### config.mk
export PLATFORM = asap7
export DESIGN_NAME = fetch_stage
export DESIGN_NICKNAME = d
export VERILOG_FILES = /design/src/rtl/fetch_stage.sv
export SDC_FILE = /design/constraint.sdc
export NUM_CORES = 1
export LEC_CHECK = 0
export BUFFER_PORTS_ARGS = -buffer_cell BUFx2_ASAP7_75t_R
export CAP_MARGIN = 20
export CORE_MARGIN = 0.75
export CORE_UTILIZATION = 55
export CORNER = BC
export DETAILED_ROUTE_END_ITERATION = 16
export PLACE_DENSITY = 0.79
export SLEW_MARGIN = 0
export SYNTH_ARGS = -nofsm -noshare
export SYNTH_HDL_FRONTEND = slang
export SYNTH_SLANG_ARGS = --single-unit
### constraint.sdc
# times in ps, capacitances in fF
create_clock -name clk -period 610 [get_ports clk]
set_input_delay 91.5 -clock clk [delete_from_list [all_inputs] [get_ports clk]]
set_output_delay 91.5 -clock clk [all_outputs]
set_load 5 [all_outputs]
### src/rtl/fetch_stage.sv
// -----------------------------------------------------------------------------
// fetch_stage
//
// Instruction-fetch stage of the 5-stage MIPS pipeline, sitting directly in
// front of the IF/ID latch. Owns the PC, runs a request/acknowledge
// instruction-memory port with at most one transaction outstanding, and
// presents {npc, instr, instr_valid} to IF/ID. A two-entry buffer (output
// slot + one skid entry) absorbs the fetch that is already in flight when
// IF/ID stalls. Taken branches from MEM (pcsrc) flush everything buffered and
// steer the next fetch to branch_target; a fetch still in flight at that point
// is allowed to complete and its data is dropped.
//
// Ports:
//   clk            rising-edge clock
//   rst            synchronous reset, active-high
//   stall          IF/ID cannot accept the output slot this cycle
//   pcsrc          taken branch/jump redirect (pulse or level)
//   branch_target  redirect PC, sampled when pcsrc=1
//   imem_req       fetch request, held until imem_ack
//   imem_addr      fetch address (always the PC)
//   imem_ack       response valid, ends the transaction
//   imem_rdata     instruction word, valid with imem_ack
//   npc            PC+PC_INC of the delivered instruction
//   instr          delivered instruction, NOP_INSTR when not valid
//   instr_valid    npc/instr hold a real instruction
// -----------------------------------------------------------------------------
module fetch_stage #(
    parameter logic [31:0] RESET_PC  = 32'h0000_0000,
    parameter logic [31:0] NOP_INSTR = 32'h0000_0000,
    parameter logic [31:0] PC_INC    = 32'd4
) (
    input  logic        clk,
    input  logic        rst,
    input  logic        stall,
    input  logic        pcsrc,
    input  logic [31:0] branch_target,
    output logic        imem_req,
    output logic [31:0] imem_addr,
    input  logic        imem_ack,
    input  logic [31:0] imem_rdata,
    output logic [31:0] npc,
    output logic [31:0] instr,
    output logic        instr_valid
);

    // IDLE    : one cycle after reset before the first request
    // FETCH   : request outstanding for pc, data is wanted
    // DISCARD : request outstanding for a wrong-path pc, data will be dropped
    // HOLD    : output slot and skid both full, no request
    localparam logic [1:0] IDLE    = 2'd0;
    localparam logic [1:0] FETCH   = 2'd1;
    localparam logic [1:0] DISCARD = 2'd2;
    localparam logic [1:0] HOLD    = 2'd3;

    logic [1:0]  state_q, state_d;
    logic [31:0] pc_q, pc_d;
    logic [31:0] redirect_q, redirect_d;
    logic [31:0] npc_q, npc_d;
    logic [31:0] instr_q, instr_d;
    logic        valid_q, valid_d;
    logic [31:0] skid_npc_q, skid_npc_d;
    logic [31:0] skid_instr_q, skid_instr_d;

    logic [31:0] pc_next;
    logic        slot_free;

    assign pc_next   = pc_q + PC_INC;
    // The slot can take new data at this edge if it is empty or being consumed.
    assign slot_free = ~valid_q | ~stall;

    always_comb begin
        state_d      = state_q;
        pc_d         = pc_q;
        redirect_d   = redirect_q;
        npc_d        = npc_q;
        instr_d      = instr_q;
        valid_d      = valid_q;
        skid_npc_d   = skid_npc_q;
        skid_instr_d = skid_instr_q;

        // Consumed slot empties unless something below refills it; npc is kept.
        if (valid_q && !stall) begin
            valid_d = 1'b0;
            instr_d = NOP_INSTR;
        end

        case (state_q)
            IDLE: begin
                state_d = FETCH;
            end

            FETCH: begin
                if (imem_ack) begin
                    if (pcsrc) begin
                        // Fetched word is wrong-path; restart at the target.
                        pc_d = branch_target;
                    end else if (slot_free) begin
                        instr_d = imem_rdata;
                        npc_d   = pc_next;
                        valid_d = 1'b1;
                        pc_d    = pc_next;
                    end else begin
                        skid_npc_d   = pc_next;
                        skid_instr_d = imem_rdata;
                        pc_d         = pc_next;
                        state_d      = HOLD;
                    end
                end else if (pcsrc) begin
                    // Cannot abandon the bus transaction; remember where to go.
                    redirect_d = branch_target;
                    state_d    = DISCARD;
                end
            end

            DISCARD: begin
                if (pcsrc) begin
                    redirect_d = branch_target;
                end
                if (imem_ack) begin
                    pc_d    = pcsrc ? branch_target : redirect_q;
                    state_d = FETCH;
                end
            end

            HOLD: begin
                if (pcsrc) begin
                    pc_d    = branch_target;
                    state_d = FETCH;
                end else if (!stall) begin
                    npc_d   = skid_npc_q;
                    instr_d = skid_instr_q;
                    valid_d = 1'b1;
                    state_d = FETCH;
                end
            end

            default: begin
                state_d = IDLE;
            end
        endcase

        // A redirect kills whatever is presented, stalled or not.
        if (pcsrc && (state_q != IDLE)) begin
            valid_d = 1'b0;
            instr_d = NOP_INSTR;
        end
    end

    always_ff @(posedge clk) begin
        if (rst) begin
            state_q      <= IDLE;
            pc_q         <= RESET_PC;
            redirect_q   <= 32'h0;
            npc_q        <= 32'h0;
            instr_q      <= NOP_INSTR;
            valid_q      <= 1'b0;
            skid_npc_q   <= 32'h0;
            skid_instr_q <= NOP_INSTR;
        end else begin
            state_q      <= state_d;
            pc_q         <= pc_d;
            redirect_q   <= redirect_d;
            npc_q        <= npc_d;
            instr_q      <= instr_d;
            valid_q      <= valid_d;
            skid_npc_q   <= skid_npc_d;
            skid_instr_q <= skid_instr_d;
        end
    end

    assign imem_req    = (state_q == FETCH) || (state_q == DISCARD);
    assign imem_addr   = pc_q;
    assign npc         = npc_q;
    assign instr       = instr_q;
    assign instr_valid = valid_q;

endmodule

# After elaboration in Yosys (flattened, before gate mapping)
# Index checks and enable logic that the tools add are counted.
[totals]
regBits = 195
latch_bits = 0
ramBits = 0
mem_bits_ro = 0
input_bits = 69
out_inout_bits = 98
n_memories = 0
[classes]
addsub = 1
n_mul = 0
div = 0
magnitude_cmp = 0
n_eq_ne = 15
shift = 0
n_mux = 36
n_bitwise = 5
n_reduce_logical = 15
[ops]
columns = ["operator", "count"]
rows = [
  ["$mux 32", 17],
  ["$pmux 32 s2", 3],
  ["$pmux 32 s3", 1],
  ["$add 32x3->32 const B", 1],
  ["$ne 2x2->1 const B", 8],
  ["$mux 2", 7],
  ["$ne 3x3->1 const B", 4],
  ["$pmux 2 s4", 1],
  ["$reduce_and 4->1", 2],
  ["$mux 1", 6],
  ["$reduce_and 6->1", 1],
  ["$reduce_bool 2->1", 3],
  ["$reduce_and 5->1", 1],
  ["$eq 2x2->1 const B", 2],
  ["$not 1->1", 4],
  ["$reduce_bool 3->1", 1],
  ["$eq 2x1->1 const B", 1],
  ["$logic_and 1x1->1", 2],
  ["$logic_not 2->1", 1],
  ["$pmux 1 s2", 1],
  ["$reduce_and 2->1", 1],
  ["$reduce_or 2->1", 1],
  ["$logic_not 1->1", 1],
  ["$logic_or 1x1->1", 1],
  ["$or 1x1->1", 1],
]

# Depth between registers and ports, before layout
# Gate-level depths: netlist of run 1.
[logic_depth]
word_depth = 7
depth_mapped = 8

# Worst setup path after synthesis of run 1
# No wires, ideal clock.
[synth_timing]
path_kind = "register to output"
start = "register state_q[0]"
end = "output imem_req"
arrival_ps = 178.6
required_time_ps = 518.5
path_slack_ps = 339.9
stages_incl_launch_ff = 6
path_buffers = 4
cell_sequence = "DFFHQNx1 -> BUFx2 -> BUFx2 -> BUFx2 -> BUFx2 -> XOR2x2"
[synth_between]
elab_chain_len = 2
word_cells_on_any_way = 3
cone_classes = "eq/ne: 2; reduce/logical: 1"
[synth_rtl]
columns = ["element", "line", "text"]
rows = [
  ["start: declaration", "55", "logic [1:0] state_q, state_d;"],
  ["start signal: assignment", "160", "state_q <= state_d;"],
  ["$eq 2x1->1 or $eq 2x2->1 (tied branches)", "171", "assign imem_req = (state_q == FETCH) || (state_q == DISCARD);"],
  ["$logic_or 1x1->1 *", "171", ""],
  ["end: declaration", "37", "output logic imem_req,"],
]
# Every way passes the cells marked *; elsewhere a longest branch is shown, timed or not.

# Worst setup path after layout of run 1
[layout_timing]
start = "register state_q[0]"
end = "register skid_instr_q[18]"
[layout_between]
elab_chain_len = 2
[layout_rtl]
columns = ["element", "line", "text"]
rows = [
  ["$eq 2x1->1", "87", "case (state_q)"],
  ["$reduce_and 4->1 (no line)", "--", ""],
  ["end signal: assignment", "167", "skid_instr_q <= skid_instr_d;"],
  ["end: declaration", "62", "logic [31:0] skid_instr_q, skid_instr_d;"],
]
# Every way passes these cells.
# A chain may end at the register's enable or synchronous reset.

==> results.rst, run 1 <==
.. list-table::
   :header-rows: 1

   * - Metric
     - Value
   * - Setup TNS
     - 0 ps
   * - Leakage power summed over all cells
     - 99.69 nW
   * - Vias in the first global route
     - ~10,000
   * - Max frequency
     - 2596 MHz
   * - Number of buffers added by the clock tree synthesis step
     - 17
   * - Cell Count, Final, Fillers Out
     - ~1,400
   * - Global-route wire length before repair
     - 5.182 mm
   * - Synth area leaders
     - DFFHQNx1_ASAP7_75t_R (37%), OA211x2_ASAP7_75t_R (8.5%), NAND2x1_ASAP7_75t_R (7.4%)
   * - Routed via count divided by cell count
     - approximately 8.3
   * - Number of instances resized during post-cts repair
     - 0
   * - Number of distinct library cells after synthesis
     - 37
   * - Hold crit path type
     - reg2reg
   * - Tot GR Track Use
     - 0.1218
   * - Starting DRC count in detailed routing
     - 416
   * - Detail Placement HPWL
     - ~2.2 mm
   * - Setup Crit Path Kind
     - reg2reg
   * - Post-CTS Hold Fix Bufs
     - 0
   * - Syn nets
     - 1,270
   * - Fraction of layout instances using a drive strength above 1
     - 0.3532
   * - Router iterations before antenna repair
     - 4
   * - Crit start category
     - flip-flop
   * - Overall power
     - 1.153 mW
   * - Actual transition at the worst max-transition pin
     - between 150 and 200 ps
   * - Worst endpoint required time
     - 665 ps
   * - Clock Path Buffers
     - 2
   * - Critical path endpoint category
     - flip-flop
   * - Master cell of the clock root buffer
     - BUFx4_ASAP7_75t_R
   * - Dominant synthesized flop cell
     - DFFHQNx1_ASAP7_75t_R
   * - TritonCTS sink count
     - 195
   * - Detailed-route DRC error count
     - 0
   * - Post-Synthesis Mean Instance Area
     - 0.1268 sq um
   * - Portion of synthesized cell area occupied by the leading cell type
     - 0.3733
   * - Placer congestion estimate
     - 0.5744
   * - Placeable core region
     - 273.9 sq um
   * - Final Setup Violations
     - 0
   * - Maximum number of pins on one net before global-route repair
     - 83
   * - Most used cells in the layout excluding fill and tap cells
     - DFFHQNx1_ASAP7_75t_R (195), INVx1_ASAP7_75t_R (175), BUFx2_ASAP7_75t_R (166)
   * - Setup repair after global routing missed its margin
     - false
   * - Sequential area share after synthesis
     - 0.3733
   * - #FFs+latches synth
     - 195
   * - YS warnings
     - 1
   * - TritonCTS clock tree
     - built
   * - Clock transition at the registers of the reported paths
     - 14 ps
   * - Drt total wl
     - 3.360 mm
   * - Share of the clock period used by the worst path
     - 0.6315
   * - Number of nets in the layout
     - 1,351
   * - Clock latency of the later-clocked register in the worst-skew pair
     - 65 ps
   * - Area of the mapped netlist
     - between 150 and 200 sq um
   * - Routed wire per std cell
     - ~2.4 um
   * - Status
     - completed
   * - IO Port Bufs
     - ~170
   * - Site Rows
     - 61
   * - Relative slew slack
     - 0.3874
   * - Post-Route Skew
     - ~5.4 ps
   * - Arrival time at the worst endpoint
     - 440 ps
   * - Dpl cell area
     - 160.4 sq um
   * - DIE WIDTH
     - 18.14 um
   * - Maximum level of the CTS H-tree
     - 4
   * - Max-capacitance violation count
     - 0
   * - Post-synthesis instance total
     - 1,201
   * - Proportion of register bits with asynchronous set or reset after synthesis
     - 0
   * - Final Instance Area
     - 166.2 sq um
   * - Overflow left after global routing
     - 0
   * - Max-slew violations
     - 0
   * - Min cycle time layout
     - 385.2 ps
   * - Post-CTS Repair Setup Buffers
     - 0
   * - Number of I/O pins
     - 167
   * - Worst ir drop on vdd
     - 0.004635 V
   * - Peak fanout along the critical path
     - between 60 and 70
   * - Final Hold Viols
     - 0
   * - Yosys top cell by area
     - DFFHQNx1_ASAP7_75t_R
   * - Area Overhead vs Synth
     - 9.131%
   * - Antenna-violating nets left
     - 0
   * - Most frequent standard cell in the layout excluding fill and tap cells
     - DFFHQNx1_ASAP7_75t_R
   * - Number of instances in the placed design
     - 1,385
   * - Starting density of the core
     - 0.5561
   * - Y dimension of the die
     - 18.14 um
   * - Vias post-DR
     - 11,750
   * - Die Footprint
     - 329.1 sq um
   * - Total power divided by cell area
     - 6937 nW/um^2
   * - Count of inserted antenna diode cells
     - 0
## sequential cells by signal, indices dropped and copies added (netlist names)
register	count
instr_valid	1
imem_addr	32
skid_npc_q	32
skid_instr_q	32
instr	32
state_q	2
npc	32
redirect_q	32
## cells by family after synthesis
logic type / Yosys count / share of synthesized area
AOI/OAI and AO/OA: 397 / 0.3275
buffers and inverters: 291 / 0.1075
adders and majority gates: 1 / 0.0008614
DFF: 195 / 0.3733
xor gates and xnor gates: 8 / 0.008614
and+or+nand+nor: 309 / 0.1822
## final cells by class
class                   count  area, sq um
inverters                 176        7.713
clock inverters             7       0.6561
well taps                 122        3.558
clock buffers              24        5.176
repair buffers            177        13.12
fillers                  1469        107.7
flip-flops and latches    195        56.86
multi-input cells         715        79.15
## per-stage QoR
stage	utilization	hold slack (ps)	setup WS, ps
6_report	0.6069	41.02	224.8
5_1_grt	0.6069	39.90	213.2
3_5_place_dp	0.5856	40.50	194.2
3_3_place_gp	0.5856	39.93	192.8
4_1_cts	0.6069	39.56	236.9
2_1_floorplan	-	38.78	339.9
## critical path, cell delays in order (launching register included)
cell                  delay (ps)
DFFHQNx1_ASAP7_75t_R          35
BUFx3_ASAP7_75t_R             44
INVx1_ASAP7_75t_R             63
AND4x1_ASAP7_75t_R            57
NAND2x2_ASAP7_75t_R           49
BUFx6f_ASAP7_75t_R            43
NAND2x1_ASAP7_75t_R           19
OA211x2_ASAP7_75t_R           22
## where the power goes
part | switching (mW) | total (mW) | leakage, nW | internal, mW
registers | 0.0198 | 0.528 | 32.0 | 0.509
logic | 0.111 | 0.189 | 62.2 | 0.0784
clock network | 0.189 | 0.436 | 5.48 | 0.247
total | 0.319 | 1.15 | 99.7 | 0.834
## synthesized netlist by cell type, types with 20 or more instances
master / instances
AO221x1_ASAP7_75t_R: 24
OAI21x1_ASAP7_75t_R: 26
OR4x1_ASAP7_75t_R: 20
DFFHQNx1_ASAP7_75t_R: 195
BUFx2_ASAP7_75t_R: 105
OA21x2_ASAP7_75t_R: 43
NAND2x1_ASAP7_75t_R: 128
NOR2x1_ASAP7_75t_R: 53
AO32x1_ASAP7_75t_R: 29
AOI221x1_ASAP7_75t_R: 25
OA22x2_ASAP7_75t_R: 26
AO21x1_ASAP7_75t_R: 50
INVx1_ASAP7_75t_R: 176
OA211x2_ASAP7_75t_R: 111
OA33x2_ASAP7_75t_R: 26
OR3x1_ASAP7_75t_R: 53
## worst paths after layout
path,start,endpoint,slack [ps],cells past startpoint
worst max register to register,state_q[0]$_SDFFE_PP0P_,skid_instr_q[18]$_SDFFE_PP0P_,225,7
worst min-delay path,npc[1]$_SDFFE_PP0P_,npc[1]$_SDFFE_PP0P_,41,1
worst min register to register,npc[1]$_SDFFE_PP0P_,npc[1]$_SDFFE_PP0P_,41,1
worst max-delay path,state_q[0]$_SDFFE_PP0P_,skid_instr_q[18]$_SDFFE_PP0P_,225,7
## routing by layer
metal  track usage  wire length (um)  vias up
M7               0                 0        -
M6               0                 0        0
M5         0.02623               102        0
M4         0.03564               409      131
M3          0.2342              1562      897
M2          0.3018              1285     6294
M1               -                 -     4423
No activity file was read; power rests on OpenSTA's default activity.
==> run 2: changes to the inputs <==
==> constraint.sdc (replaced) <==
# times in ps, capacitances in fF
create_clock -name clk -period 360 [get_ports clk]
set_input_delay 54 -clock clk [delete_from_list [all_inputs] [get_ports clk]]
set_output_delay 54 -clock clk [all_outputs]
set_load 5 [all_outputs]
==> results.rst, run 2 (same netlist as run 1, synthesis figures left out) <==
.. list-table::
   :header-rows: 1

   * - Metric
     - Value
   * - Hold crit path type
     - in2reg
   * - R2R depth
     - 6
   * - Max-capacitance violation count
     - 0
   * - Flop2flop setup slack
     - 76 ps
   * - Leakage power summed over all cells
     - 101.3 nW
   * - M2 layer wirelength in the final routing
     - 1.249 mm
   * - Worst Hold End
     - imem_addr[0]$_SDFFE_PP0P_
   * - Number of buffers added by the clock tree synthesis step
     - 17
   * - Maximum number of pins on one net before global-route repair
     - 69
   * - Crit start category
     - flip-flop
   * - Setup TNS
     - 0 ps
   * - Count of inserted antenna diode cells
     - 0
   * - Cell Count, Final, Fillers Out
     - 1,425
   * - TritonCTS sink count
     - around 200
   * - Detail Placement HPWL
     - 2.293 mm
   * - # fillers
     - about 1,400
   * - Slowest library cell on the worst path
     - OR4x2_ASAP7_75t_R
   * - Clock Path Buffers
     - 2
   * - Max-slew violations
     - 0
   * - Startpoint of the worst hold path
     - branch_target[0]
   * - Worst endpoint required time
     - between 400 and 500 ps
   * - Most used cells in the layout excluding fill and tap cells
     - DFFHQNx1_ASAP7_75t_R (195), INVx1_ASAP7_75t_R (175), BUFx2_ASAP7_75t_R (167)
   * - Master cell of the clock root buffer
     - BUFx4_ASAP7_75t_R
   * - Final core occ
     - 0.6113
   * - Status
     - completed
   * - Critical path's largest stage delay
     - 62 ps
   * - Area Overhead vs Synth
     - 9.925%
   * - Setup repair after global routing missed its margin
     - false
   * - Min cycle time layout
     - 284.2 ps
   * - Antenna-violating nets left
     - 0
   * - Detailed-route DRC error count
     - 0
   * - Placeable core region
     - ~270 sq um
   * - Vias post-DR
     - ~12,000
   * - Post-Route Skew
     - slightly above 5 ps
   * - GR Layer Usage M4
     - 0.03311
   * - Max frequency
     - 3519 MHz
   * - Fraction of layout instances using a drive strength above 1
     - 0.3576
   * - Most used routing layer
     - M2
   * - Cell count of the worst hold path
     - 3
   * - Number of instances in the placed design
     - 1,394
   * - Total power divided by cell area
     - 11,830 nW/um^2
   * - Router iterations before antenna repair
     - 6
   * - M3 demand-to-capacity share in global routing
     - 0.2385
   * - Starting DRC count in detailed routing
     - around 360
   * - Arrival time at the worst endpoint
     - between 300 and 400 ps
   * - Power share of the clock group
     - 0.386
   * - Cell-internal power
     - 1.439 mW
   * - Launching point of the worst reg2reg path
     - imem_addr[2]$_SDFFE_PP0P_
   * - Post-CTS Repair Setup Buffers
     - 0
   * - Clock transition at the registers of the reported paths
     - 13 ps
   * - Peak fanout along the critical path
     - 23
   * - R2R Path End
     - skid_npc_q[25]$_SDFFE_PP0P_
   * - Site Rows
     - 61
   * - Number of instances resized during post-cts repair
     - 0
   * - Final Instance Area
     - 167.5 sq um
   * - Maximum level of the CTS H-tree
     - 4
   * - Final Hold Viols
     - 0
   * - Relative contribution of sequential cells to total power
     - 0.453
   * - Clock latency of the later-clocked register in the worst-skew pair
     - 65 ps
   * - Gate power share
     - 0.162
   * - Actual transition at the worst max-transition pin
     - between 150 and 200 ps
   * - Hold WS
     - around 5 ps
   * - Routed M4 length
     - 418 um
   * - Drt total wl
     - 3.378 mm
   * - Post-CTS Hold Fix Bufs
     - 0
   * - Y dimension of the die
     - 18.14 um
   * - IO Port Bufs
     - about 170
   * - Most frequent standard cell in the layout excluding fill and tap cells
     - DFFHQNx1_ASAP7_75t_R
   * - Number of I/O pins
     - ~170
   * - Cell Chain, Critical Path
     - OR5x1 > BUFx3 > OR4x2 > OR3x1 > XNOR2x1 > AO22x1
   * - GRT M2 Usage
     - 0.3008
   * - Starting density of the core
     - 0.5561
   * - Share of the clock period used by the worst path
     - 0.7893
   * - Tot GR Track Use
     - 0.1228
   * - Global-route wire length before repair
     - 5.212 mm
   * - Vias in the first global route
     - 10,340
   * - DIE WIDTH
     - 18.14 um
   * - Worst ir drop on vdd
     - 0.009225 V
   * - Critical path endpoint category
     - flip-flop
   * - Die Footprint
     - 329.1 sq um
   * - Routed length on M3
     - around 1.6 mm
   * - Switching share of power
     - 0.2737
   * - Dpl cell area
     - 161.4 sq um
   * - Overflow left after global routing
     - 0
   * - Number of nets in the layout
     - 1,360
   * - Final Setup Violations
     - 0
   * - Relative slew slack
     - 0.4231
   * - Switching component of the power
     - 0.5424 mW
   * - Placer congestion estimate
     - ~0.56
   * - Routed wire per std cell
     - 2.371 um
   * - TritonCTS clock tree
     - built
   * - Setup Crit Path Kind
     - reg2reg
   * - Routed via count divided by cell count
     - 8.233
[run 2: final cells by class]
type | count | area [sq um] | area share
multi-input cells | 715 | 79.15 | 0.4727
flip-flops and latches | 195 | 56.86 | 0.3396
repair buffers | 186 | 14.08 | 0.08411
inverters | 176 | 7.713 | 0.04606
clock buffers | 24 | 5.453 | 0.03256
well taps | 122 | 3.558 | 0.02125
clock inverters | 7 | 0.6269 | 0.003744
[run 2: how the worst max path moves through the flow]
stage,slack [ps],cells past startpoint,from,to
2_1_floorplan,127,5,state_q[0]$_SDFFE_PP0P_,imem_req
6_report,76,6,imem_addr[2]$_SDFFE_PP0P_,skid_npc_q[25]$_SDFFE_PP0P_
4_1_cts,81,6,imem_addr[2]$_SDFFE_PP0P_,skid_npc_q[25]$_SDFFE_PP0P_
3_5_place_dp,51,7,imem_ack,instr[27]$_SDFF_PP0_
3_3_place_gp,54,7,imem_ack,instr[27]$_SDFF_PP0_
5_1_grt,69,6,imem_addr[2]$_SDFFE_PP0P_,skid_npc_q[25]$_SDFFE_PP0P_
[run 2: power groups by stage]
stage                     registers, mW  clock network [mW]  logic (mW)
final                             0.897               0.765       0.320
after global routing              0.898               0.788       0.333
after CTS                         0.897               0.765       0.319
after detailed placement          0.923                   0       0.318
after global placement            0.923                   0       0.316
after floorplan                   0.913                   0       0.260
[run 2: metrics by stage]
step | worst slack (ps) | power [mW]
2_1_floorplan | 127.4 | 1.173
3_3_place_gp | 53.98 | 1.239
3_5_place_dp | 50.56 | 1.241
5_1_grt | 68.63 | 2.019
6_report | 75.84 | 1.982
4_1_cts | 80.92 | 1.981
[run 2: per-layer routing]
metal / share of wire / up-vias
M5: 0.030 / 0
M4: 0.12 / 121
M6: 0 / 0
M3: 0.48 / 856
M2: 0.37 / 6313
M1: - / 4442
M7: 0 / -
[run 2: worst max-delay path, delay by kind of cell, from the launching register on]
| family | cells | cell delay, ps |
|---|---|---|
| compound gates | 1 | 22 |
| xor+xnor | 1 | 18 |
| flops | 1 | 62 |
| buf+inv | 1 | 23 |
| simple gates | 3 | 143 |
